==> src/rtl/imem_dmem_port_arbiter.sv <==
// Arbitrates one single-ported unified memory between instruction fetch and data access,
// with data priority, a bounded fetch-starvation streak and branch-kill suppression of fetch acks.
module imem_dmem_port_arbiter #(
  parameter int unsigned ADDR_W          = 32,
  parameter int unsigned DATA_W          = 32,
  parameter int unsigned MAX_DATA_STREAK = 4
) (
  input  logic                clk,
  input  logic                rst_n,
  input  logic                if_req,
  input  logic [ADDR_W-1:0]   if_addr,
  input  logic                if_kill,
  output logic                if_ack,
  output logic [DATA_W-1:0]   if_rdata,
  input  logic                d_req,
  input  logic                d_we,
  input  logic [DATA_W/8-1:0] d_be,
  input  logic [ADDR_W-1:0]   d_addr,
  input  logic [DATA_W-1:0]   d_wdata,
  output logic                d_ack,
  output logic [DATA_W-1:0]   d_rdata,
  output logic                mem_req,
  output logic                mem_we,
  output logic [DATA_W/8-1:0] mem_be,
  output logic [ADDR_W-1:0]   mem_addr,
  output logic [DATA_W-1:0]   mem_wdata,
  input  logic                mem_ack,
  input  logic [DATA_W-1:0]   mem_rdata,
  output logic                stall_f,
  output logic                stall_m
);

  localparam int unsigned BE_W     = DATA_W / 8;
  localparam int unsigned STREAK_W = $clog2(MAX_DATA_STREAK + 1);
  localparam logic [STREAK_W-1:0] STREAK_MAX = STREAK_W'(MAX_DATA_STREAK);

  typedef enum logic [1:0] {
    IDLE    = 2'd0,
    BUSY_I  = 2'd1,
    BUSY_D  = 2'd2,
    DRAIN_I = 2'd3
  } arbState_e;

  arbState_e           state;
  logic [STREAK_W-1:0] streak;
  logic                grantD;
  logic                grantI;

  // Data wins unless a waiting fetch has already sat through a full data streak.
  always_comb begin
    grantD = 1'b0;
    grantI = 1'b0;
    if (state == IDLE) begin
      grantD = d_req & (~if_req | (streak != STREAK_MAX));
      grantI = if_req & ~grantD;
    end
  end

  // A kill landing in the completion cycle still swallows the fetch ack.
  assign d_ack    = (state == BUSY_D) & mem_ack;
  assign if_ack   = (state == BUSY_I) & mem_ack & ~if_kill;
  assign if_rdata = mem_rdata;
  assign d_rdata  = mem_rdata;
  assign stall_f  = rst_n & if_req & ~if_ack;
  assign stall_m  = rst_n & d_req & ~d_ack;

  always_ff @(posedge clk or negedge rst_n) begin
    if (!rst_n) begin
      state     <= IDLE;
      streak    <= '0;
      mem_req   <= 1'b0;
      mem_we    <= 1'b0;
      mem_be    <= '0;
      mem_addr  <= '0;
      mem_wdata <= '0;
    end else begin
      case (state)
        IDLE: begin
          if (!if_req || grantI) begin
            streak <= '0;
          end else if (grantD && (streak != STREAK_MAX)) begin
            streak <= streak + STREAK_W'(1);
          end
          if (grantD) begin
            mem_req   <= 1'b1;
            mem_we    <= d_we;
            mem_be    <= d_be;
            mem_addr  <= d_addr;
            mem_wdata <= d_wdata;
            state     <= BUSY_D;
          end else if (grantI) begin
            mem_req   <= 1'b1;
            mem_we    <= 1'b0;
            mem_be    <= {BE_W{1'b1}};
            mem_addr  <= if_addr;
            mem_wdata <= '0;
            state     <= if_kill ? DRAIN_I : BUSY_I;
          end
        end
        BUSY_I: begin
          if (mem_ack) begin
            mem_req <= 1'b0;
            state   <= IDLE;
          end else if (if_kill) begin
            state <= DRAIN_I;
          end
        end
        BUSY_D, DRAIN_I: begin
          if (mem_ack) begin
            mem_req <= 1'b0;
            state   <= IDLE;
          end
        end
        default: state <= IDLE;
      endcase
    end
  end

endmodule
==> config.mk <==
export PLATFORM = ihp-sg13g2
export DESIGN_NAME = imem_dmem_port_arbiter
export DESIGN_NICKNAME = d
export VERILOG_FILES = /design/src/rtl/imem_dmem_port_arbiter.sv
export SDC_FILE = /design/constraint.sdc
export NUM_CORES = 1
export LEC_CHECK = 0
export BUFFER_PORTS_ARGS = -buffer_cell sg13g2_buf_2
export CORE_AREA = 17 17 172 175
export CTS_CLUSTER_SIZE = 4
export DETAILED_ROUTE_END_ITERATION = 10
export DIE_AREA = 0 0 189 192
export PLACE_DENSITY = 0.64
export SKIP_LAST_GASP = 1
export SLEW_MARGIN = 20
export SYNTH_ARGS = -nofsm -noshare
export SYNTH_HDL_FRONTEND = slang
export SYNTH_SLANG_ARGS = --single-unit
export TNS_END_PERCENT = 100
==> constraint.sdc <==
create_clock -name clk -period 1.63 [get_ports clk]
set_input_delay 0.2445 -clock clk [delete_from_list [all_inputs] [get_ports clk]]
set_output_delay 0.2445 -clock clk [all_outputs]
set_load 0.05 [all_outputs]
Word-level counts from Yosys, hierarchy flattened:

Index checks and enable logic that the tools add are counted.
W data, S select, Z words.

* add/sub/neg operators: 1
* equal/unequal tests: 8
* muxes and demuxes: 23
* bitwise logic cells: 15
* reduce and logical (&&, ||, !) cells: 12

Operators by type and width (number)
* $mux W32: 4
* $mux W2: 6
* $and A1 B1 Y1: 9
* $ne A3 B3 Y1 const B: 3
* $mux W4: 2
* $mux W1: 7
* $mux W3: 2
* $pmux W2 S3: 1
* $reduce_and A2 Y1: 3
* $not A1 Y1: 5
* $eq A2 B2 Y1 const B: 2
* $reduce_bool A2 Y1: 2
* $add A3 B1 Y3 const B: 1
* $reduce_and A3 Y1: 1
* $reduce_or A3 Y1: 1
* $eq A2 B1 Y1 const B: 1
* $logic_not A2 Y1: 1
* $ne A2 B1 Y1 const B: 1
* $ne A2 B2 Y1 const B: 1
* $pmux W1 S2: 1
* $reduce_or A2 Y1: 1
* $logic_and A1 B1 Y1: 1
* $logic_not A1 Y1: 1
* $logic_or A1 B1 Y1: 1
* $or A1 B1 Y1: 1

* bits in registers: 75
* input port bits: 139

Longest topological paths before layout:

Gate-level depths: netlist (run 1).

* depth in word-level cells: 9
* gate-level depth with buffers: 6

Worst setup path before layout (run 1):

Ideal clock, no wire load.

* path type: reg-to-output
* start: register state[0]
* end: output port stall_f
* arrival time: 1.453 ns
* required time: 1.385 ns
* setup slack: -0.068 ns
* stages on the path, launching flop included: 4
* cell sequence: dfrbpq_1 inv_1 nor4_1 nor3_1

* word-level cells in the longest chain between the ends: 5

RTL lines
* start, declared: RTL line 44 `arbState_e state;`
* start signal, assigned: RTL line 97 `state <= if_kill ? DRAIN_I : BUSY_I;`
* $eq A2 B1 Y1: RTL line 61 `assign if_ack = (state == BUSY_I) & mem_ack & ~if_kill;`
* $and A1 B1 Y1 (2 in a row): RTL line 61
* named net if_ack: RTL line 13 `output logic if_ack,`
* $not A1 Y1: RTL line 64 `assign stall_f = rst_n & if_req & ~if_ack;`
* $and A1 B1 Y1: RTL line 64
* end, declared: RTL line 29 `output logic stall_f,`

The timed path passes the listed nets, and every way through them passes these cells.

Worst setup path after layout (run 1):

* start: register state[1]
* end: register mem_addr[8]

* word-level cells in the longest chain between the ends: 4
* elaborated cells on any way between the ends: 6

RTL lines
* $logic_not A2 Y1 (*): RTL line 53, 77
* $mux W1: RTL line 53 `if (state == IDLE) begin`
* $reduce_bool A2 Y1 (no source line)
* $reduce_and A2 Y1 (no source line)
* end signal, assigned: RTL line 88 `mem_addr <= d_addr;`
* end signal, assigned: RTL line 95 `mem_addr <= if_addr;`
* end, declared: RTL line 25 `output logic [ADDR_W-1:0] mem_addr,`

Every way passes the cells marked *; elsewhere a longest branch is shown, timed or not.
A chain may end at the register's enable or synchronous reset.

==> flow_metrics.tcl, run 1 <==
set metrics [dict create \
    setup_viol 0 \
    cp_data_required_time_ns 1.79 \
    core-area_mm2 0.02395 \
    cts_tree "done" \
    htree_levels 4 \
    clockBufferDepth 2 \
    worstSetupStartpointType "register" \
    final_antenna_net_count 0 \
    clock-sinks 75 \
    worst_clock_skew_ns 0.003374 \
    dieArea_mm2 0.03629 \
    slew_violations 0 \
    grt_pass1_vias 3834 \
    area_growth_pct 32.53 \
    multi_input_area_mm2 0.002023 \
    hold_path_class "in -> reg" \
    grt_max_degree 17 \
    path_class "reg -> reg" \
    antenna-diode-count 0 \
    finalSetupTns_ns 0 \
    drc 0 \
    grt_usage_pct 6.535 \
    yosysWarnings 1 \
    clk_latency_ns 0.29 \
    port_buffers 180 \
    cp.arrival_ns 1.45 \
    r2r_start "state[1]" \
    yosysSeqAreaShare_pct 55.54 \
    syn_inst 445 \
    initial_core_util_pct 27.62 \
    relSlewSlack_pct 90.38 \
    power_density_mw_per_mm2 1077 \
    gp_congestion 0.5596 \
    dr_total_vias 3470 \
    yosysTopAreaCell "dfrbpq_1" \
    drive_gt1_share_pct 34.10 \
    ys.flop_type "dfrbpq_1" \
    synth_cell_types 19 \
    clkSlewWorstSetupHoldPaths_ns 0.03 \
    yosysTopAreaCellShare_pct 55.54 \
    synth_nets 584 \
    antenna_found_initial 0 \
    worst_slew_pin_slew_ns 0.2411 \
    wirelength_um 17650 \
    ctsResizeCount 0 \
    cts_buffers 17 \
    overflow 0 \
    fin_crit_ns 1.296 \
    std_cell_rows 41 \
    hold_depth 3 \
    cellLeakagePower_uw 1.011 \
    viasPerCell 5.689 \
    synth.area.top_cells "dfrbpq_1 (56%), o21ai_1 (15%), buf_1 (9.1%)" \
    rsz0062_at_grt "false" \
    cts_setup_buffers 0 \
    holdBufCountCts 0 \
    die_w_um 189 \
    routedWlPerCell_um 28.94 \
    r2r-end "mem_addr[8]" \
    r2r_cells 6 \
    syn_area_mm2 0.006615 \
    hold_viol 0 \
    synth-seq-cells 75 \
    holdCritStartpoint "d_wdata[20]" \
    drv_fanout 1 \
    final_cells 610 \
    root_buffer "buf_8" \
    hold_end "mem_wdata[20]" \
    ios 277 \
    peakVddDrop_uv 8788 \
    place_hpwl_um 14500 \
    worstPathMaxFanout 8 \
    violations "max-fanout violations" \
    seq_area_mm2 0.003674 \
    period_share_pct 79.52 \
    fmaxAchievable_mhz 771.5 \
    syn_area_per_cell_um2 14.87 \
    cap_violations 0 \
    rrSetupSlack_ns 0.33 \
    grt_pass1_wl_um 26580 \
    tap_cells 0 \
    outcome "finished, violations left" \
    yosysMostFrequentCell "o21ai_1" \
    synth_commonest_cells "o21ai_1 (106), buf_1 (83), dfrbpq_1 (75)" \
    nFillCells 1528 \
    drt_iter0_drc 179 \
    fin_nets 746 \
    drt-pass1-iter-count 4 \
    die_y_um 192 \
    dp.cells 588 \
    endpoint_kind "register" \
]
## state kept, by name (all words and copies together), names as in the netlist
signal and flops:
mem_we 1, mem_req 1, state 2, mem_be 4
mem_wdata 32, mem_addr 32, streak 3
## area by class of cell
type | instances | area share, %
timing repair buffer | 232 | 23.05
sequential | 75 | 41.91
inverter | 50 | 3.104
clock buffer | 17 | 8.547
clock inverter | 5 | 0.3104
multi-input combinational | 231 | 23.08
## per-stage QoR
| step | instance area (um2) | total power, uW | setup slack, ns | utilization, % | hold slack, ns |
|---|---|---|---|---|---|
| finish | 8767 | 9446 | 0.3338 | 36.60 | 0.1314 |
| global route | 8767 | 9901 | 0.1941 | 36.60 | 0.1115 |
| CTS | 8767 | 9540 | 0.3305 | 36.60 | 0.1073 |
| detailed placement | 7991 | 7408 | 0.3161 | 33.36 | 0.2756 |
| global placement | 7991 | 7350 | 0.3683 | 33.36 | 0.2713 |
| floorplan | 6626 | 6306 | 0.1816 | - | 0.3129 |
## per-layer routing
layer | global-route usage [%] | routed length, um | up-vias
Metal4 | 0.3250 | 450 | 2
Metal5 | 0 | 3 | -
Metal3 | 10.60 | 8117 | 87
Metal1 | - | - | 1774
Metal2 | 15.89 | 9083 | 1607
## cells in the final DEF (no fill, tap or decap), drive strengths merged, types with 3 or more instances in the layout
cell,n
dfrbpq,75
o21ai,106
a22oi,5
nor2,4
buf,249
nor3,3
a21oi,36
inv,55
nand2,67
## cells by family after synthesis
family	after synthesis	share of synthesized area, %
AND/OR/NAND/NOR	82	9.572
AO/OA/AOI/OAI	149	20.84
buffers and inverters	139	14.04
flip-flops	75	55.54
## power by group
part / internal, uW / switching, uW
Clock: 1470 / 618
Combinational: 902 / 2460
Sequential: 3690 / 297
## worst max path at each step
stage,slack [ns],from,depth (start not counted),to
global placement,0.37,state[1],6,mem_addr[10]
finish,0.33,state[1],6,mem_addr[8]
CTS,0.33,state[1],6,mem_addr[8]
floorplan,0.18,state[1],3,stall_m
global route,0.19,state[1],6,mem_addr[7]
detailed placement,0.32,if_req,7,mem_addr[25]
## worst max-delay path, stage by stage, from the launching register on
cell and delay [ns]:
dfrbpq_1 0.22, nor2_2 0.19, buf_1 0.20, buf_2 0.17, buf_1 0.18, a21oi_1 0.10
o21ai_1 0.10
Power figures use the tool's default switching activity.
==> inputs of run 2 (changes only) <==
==> constraint.sdc (replaced) <==
create_clock -name clk -period 1.26 [get_ports clk]
set_input_delay 0.189 -clock clk [delete_from_list [all_inputs] [get_ports clk]]
set_output_delay 0.189 -clock clk [all_outputs]
set_load 0.05 [all_outputs]
==> flow_metrics.tcl, run 2 (synthesized netlist as in run 1, its figures left out) <==
set metrics [dict create \
    outcome "finished, violations left" \
    violations "max-fanout violations" \
    tap_cells 0 \
    placed_cell_area_mm2 0.008167 \
    startpoint "state[0]" \
    power_uw 12260 \
    die_y_um 192 \
    cp.depth 4 \
    drt_iter0_drc 171 \
    port_buffers 180 \
    holdBufCountCts 0 \
    cp_cell_sequence "inv_1, nor4_2, nor3_1, buf_4" \
    ios 277 \
    worstPathMaxFanout 5 \
    power_density_mw_per_mm2 1370 \
    rrSetupSlack_ns 0.11 \
    clockBufferDepth 2 \
    peakVddDrop_uv 14740 \
    grt_usage_pct 6.508 \
    period_share_pct 95.40 \
    top_regs "mem_addr: 32 flops, mem_wdata: 32 flops, mem_be: 4 flops" \
    drt-pass1-iter-count 4 \
    hold_path_class "in -> reg" \
    r2r_start "streak[0]" \
    p_sw_share_pct 35.27 \
    htree_levels 4 \
    dr_total_vias 3428 \
    place_hpwl_um 14800 \
    path_delay_family "simple AND/OR/NAND/NOR gates" \
    cp-endpoint "stall_f" \
    cts_setup_buffers 0 \
    cp_data_required_time_ns 1.07 \
    cellLeakagePower_uw 0.9975 \
    grt_pass1_vias 3669 \
    die_w_um 189 \
    drc 0 \
    final_antenna_net_count 0 \
    final_cell_mix "buf_2 (184), o21ai_1 (106), dfrbpq_1 (75)" \
    pwr-share-seq_pct 42.1 \
    slowest_delay_ns 0.23 \
    worst_clock_skew_ns 0.003172 \
    cp.arrival_ns 1.01 \
    viasPerCell 5.574 \
    antenna-diode-count 0 \
    p_clk_share_pct 22.1 \
    r2r-end "mem_addr[15]" \
    fmaxAchievable_mhz 831.9 \
    fin_crit_ns 1.202 \
    gp_congestion 0.5512 \
    cap_violations 0 \
    r2r_cells 6 \
    cp_num_buf_inv 2 \
    cts_tree "done" \
    routedWlPerCell_um 28.86 \
    relSlewSlack_pct 89.85 \
    std_cell_rows 41 \
    fin_area_mm2 0.008950 \
    worst_slew_pin_slew_ns 0.2545 \
    hold_slack_ns 0.06506 \
    core-area_mm2 0.02395 \
    drv_fanout 1 \
    clkSlewWorstSetupHoldPaths_ns 0.03 \
    antenna_found_initial 0 \
    slew_violations 0 \
    fin_nets 751 \
    grt_pass1_wl_um 26090 \
    ctsResizeCount 0 \
    final_common_cell "buf_2" \
    wirelength_um 17750 \
    overflow 0 \
    internal_power_uw 7936 \
    root_buffer "buf_8" \
    worstSetupStartpointType "register" \
    clk_latency_ns 0.29 \
    grt_max_degree 17 \
    area_growth_pct 35.30 \
    rsz0062_at_grt "true" \
    setup_viol 0 \
    dieArea_mm2 0.03629 \
    endpoint_kind "output port" \
    power_frac_comb_pct 35.9 \
    drive_gt1_share_pct 35.45 \
    cp_slowest_cell "dfrbpq_1" \
    cts_buffers 17 \
    path_class "reg -> out" \
    clock-sinks 75 \
    hold_viol 0 \
    initial_core_util_pct 27.62 \
    p_switching_uw 4325 \
]
## run 2: changes by cell type in the layout (fill, tap and decap cells not counted)
cell    previous run  this run
nor3_2             0         1
nor3_1             3         2
buf_1             46        42
buf_4              0         4
buf_8              1         8
buf_2            186       184
## run 2: area by class of cell
cell class | instances | area [um2]
Clock buffer | 17 | 749.3
Clock inverter | 5 | 27.22
Fill cell | 1553 | 15000
Inverter | 50 | 272.2
Multi-Input combinational cell | 231 | 2030
Sequential cell | 75 | 3674
Timing Repair Buffer | 237 | 2197
## run 2: routing by layer
layer | up-vias | wire length [um] | share of wire (%) | global-route usage, %
Metal5 | - | 3 | 0.017 | 0
Metal4 | 2 | 345 | 1.9 | 0.4876
Metal3 | 90 | 8067 | 45 | 10.50
Metal2 | 1553 | 9329 | 53 | 15.74
Metal1 | 1783 | - | - | -
## run 2: worst min path at each step
stage | from | end | slack, ns | cells after the start
2_1_floorplan | mem_ack | state[0] | 0.26 | 1
3_3_place_gp | mem_wdata[27] | mem_wdata[27] | 0.27 | 2
3_5_place_dp | mem_wdata[26] | mem_wdata[26] | 0.28 | 2
4_1_cts | d_wdata[18] | mem_wdata[18] | 0.04 | 3
5_1_grt | d_wdata[18] | mem_wdata[18] | 0.04 | 3
6_report | mem_ack | state[0] | 0.07 | 2
## run 2: per-stage QoR
| stage | utilization, % | worst slack [ns] | std cells | TNS, ns |
|---|---|---|---|---|
| finish | 37.37 | 0.05797 | 615 | 0 |
| global route | 37.37 | -0.02420 | 615 | -0.03209 |
| CTS | 37.34 | 0.008801 | 615 | 0 |
| detailed placement | 34.09 | 0.07673 | 593 | 0 |
| global placement | 34.09 | 0.1380 | 593 | 0 |
| floorplan | - | 0.01719 | 445 | 0 |
## run 2: power by group through the flow
stage               Clock (uW)  Combinational (uW)  Sequential (uW)
CTS                       2760                4450             5170
floorplan                    0                1360             6800
finish                    2700                4400             5160
global route              2870                4720             5250
global placement             0                4390             5160
detailed placement           0                4450             5190
==> inputs of run 3 (changes only) <==
==> constraint.sdc (replaced) <==
create_clock -name clk -period 1.26 [get_ports clk]
set_input_delay 0.252 -clock clk [delete_from_list [all_inputs] [get_ports clk]]
set_output_delay 0.252 -clock clk [all_outputs]
set_load 0.05 [all_outputs]
==> flow_metrics.tcl, run 3 (synthesized netlist as in run 1, its figures left out) <==
set metrics [dict create \
    antenna_found_initial 0 \
    final_common_cell "buf_2" \
    startpoint "state[0]" \
    grt_max_degree 17 \
    dr_total_vias 3449 \
    std_cell_rows 41 \
    fin_ws_ns 0.02741 \
    hold_slack_ns 0.1334 \
    core-area_mm2 0.02395 \
    fin_crit_ns 1.233 \
    dp.cells 596 \
    cts_setup_buffers 0 \
    routedWlPerCell_um 29.35 \
    final_antenna_net_count 0 \
    relSlewSlack_pct 90.79 \
    initial_core_util_pct 27.62 \
    holdCritStartpoint "d_be[1]" \
    die_w_um 189 \
    r2r_start "state[1]" \
    viasPerCell 5.581 \
    clk_latency_ns 0.29 \
    htree_levels 4 \
    drt_iter0_drc 113 \
    wirelength_um 18140 \
    cp_cell_sequence "inv_2, nor4_2, buf_4" \
    clockBufferDepth 2 \
    hold_path_class "in -> reg" \
    cp.arrival_ns 0.98 \
    antenna-diode-count 0 \
    power_density_mw_per_mm2 1372 \
    overflow 0 \
    setup_viol 0 \
    place_ws_ns 0.06567 \
    rsz0062_at_grt "true" \
    placed_cell_area_mm2 0.008158 \
    fin_area_mm2 0.008974 \
    clock-sinks 75 \
    final_cells 618 \
    fin_nets 754 \
    finalSetupTns_ns 0 \
    worst_slew_pin_slew_ns 0.2308 \
    cts_buffers 17 \
    drt-pass1-iter-count 4 \
    area_growth_pct 35.66 \
    outcome "finished, violations left" \
    route.metal4.wl_um 405 \
    worst_clock_skew_ns 0.003696 \
    root_buffer "buf_8" \
    ios 277 \
    cap_violations 0 \
    cp_data_required_time_ns 1.01 \
    cp_slowest_cell "dfrbpq_2" \
    place_hpwl_um 14840 \
    drv_fanout 1 \
    wl_metal3_um 8206 \
    violations "max-fanout violations" \
    path_class "reg -> out" \
    hold_viol 0 \
    grt_pass1_vias 3796 \
    die_y_um 192 \
    cellLeakagePower_uw 0.9957 \
    dieArea_mm2 0.03629 \
    worstPathMaxFanout 5 \
    final_cell_mix "buf_2 (189), o21ai_1 (106), dfrbpq_1 (74)" \
    gp_congestion 0.5484 \
    slew_violations 0 \
    drc 0 \
    drive_gt1_share_pct 36.57 \
    clkSlewWorstSetupHoldPaths_ns 0.03 \
    port_buffers 180 \
    worstSetupStartpointType "register" \
    grt_pass1_wl_um 27130 \
    slowest_delay_ns 0.22 \
    grt_usage_pct 6.705 \
    period_share_pct 97.82 \
    top_regs "mem_addr: 32 flops, mem_wdata: 32 flops, mem_be: 4 flops" \
    tap_cells 0 \
    peakVddDrop_uv 9565 \
    cts_tree "done" \
    endpoint_kind "output port" \
    route.layer.metal2.wl_um 9505 \
    fmaxAchievable_mhz 811.3 \
]
-- run 3: changes by cell type in the layout (fill, tap and decap cells not counted), sizes merged --
cell,change
buf,+3
-- run 3: final cells by class --
cell class,count,area (um2)
clock inverter,5,27.22
clock buffer,17,749.3
sequential,75,3676
inverter,50,274.0
multi-input combinational,231,2045
fill,1551,14980
timing repair buffer,240,2203
-- run 3: path summary, 6_finish.rpt --
path	endpoint	slack, ns	cells after the start
hold reg to reg	mem_addr[17]	0.28	2
setup reg to reg	mem_addr[15]	0.12	5
min in group asynchronous	mem_addr[16]	0.26	2
max in group asynchronous	mem_be[3]	0.53	4
setup / recovery	if_ack	0.03	3
hold / removal	mem_be[1]	0.13	3
-- run 3: layer usage --
layer | up-vias | track usage, % | part of all wire [%]
Metal5 | - | 0 | 0.11
Metal4 | 2 | 0.4001 | 2.2
Metal3 | 100 | 10.94 | 45
Metal2 | 1553 | 16.15 | 52
Metal1 | 1794 | - | -
-- run 3: what timing repair did --
action	4_1_cts	5_1_grt
hold buffers	0	0
endpoints found under the setup margin	2	4
resized for setup	2	6
pin swaps	1	2
cloned	0	0
-- run 3: critical path, delay by kind of cell, from the launching register on --
| kind | cells | cell delay [ns] |
|---|---|---|
| buffers and inverters | 2 | 0.26 |
| DFF | 1 | 0.22 |
| and+or+nand+nor | 1 | 0.21 |
-- run 3: report_power, final --
group	switching, uW	internal (uW)	total (uW)
registers	397	4760	5160
clock network	821	1910	2730
logic	3170	1250	4430
-- run 3: per-stage QoR --
stage	utilization, %	power, uW
after floorplan	-	8162
after global placement	34.06	9537
after detailed placement	34.06	9639
after CTS	37.34	12410
after global routing	37.46	12890
final	37.46	12310
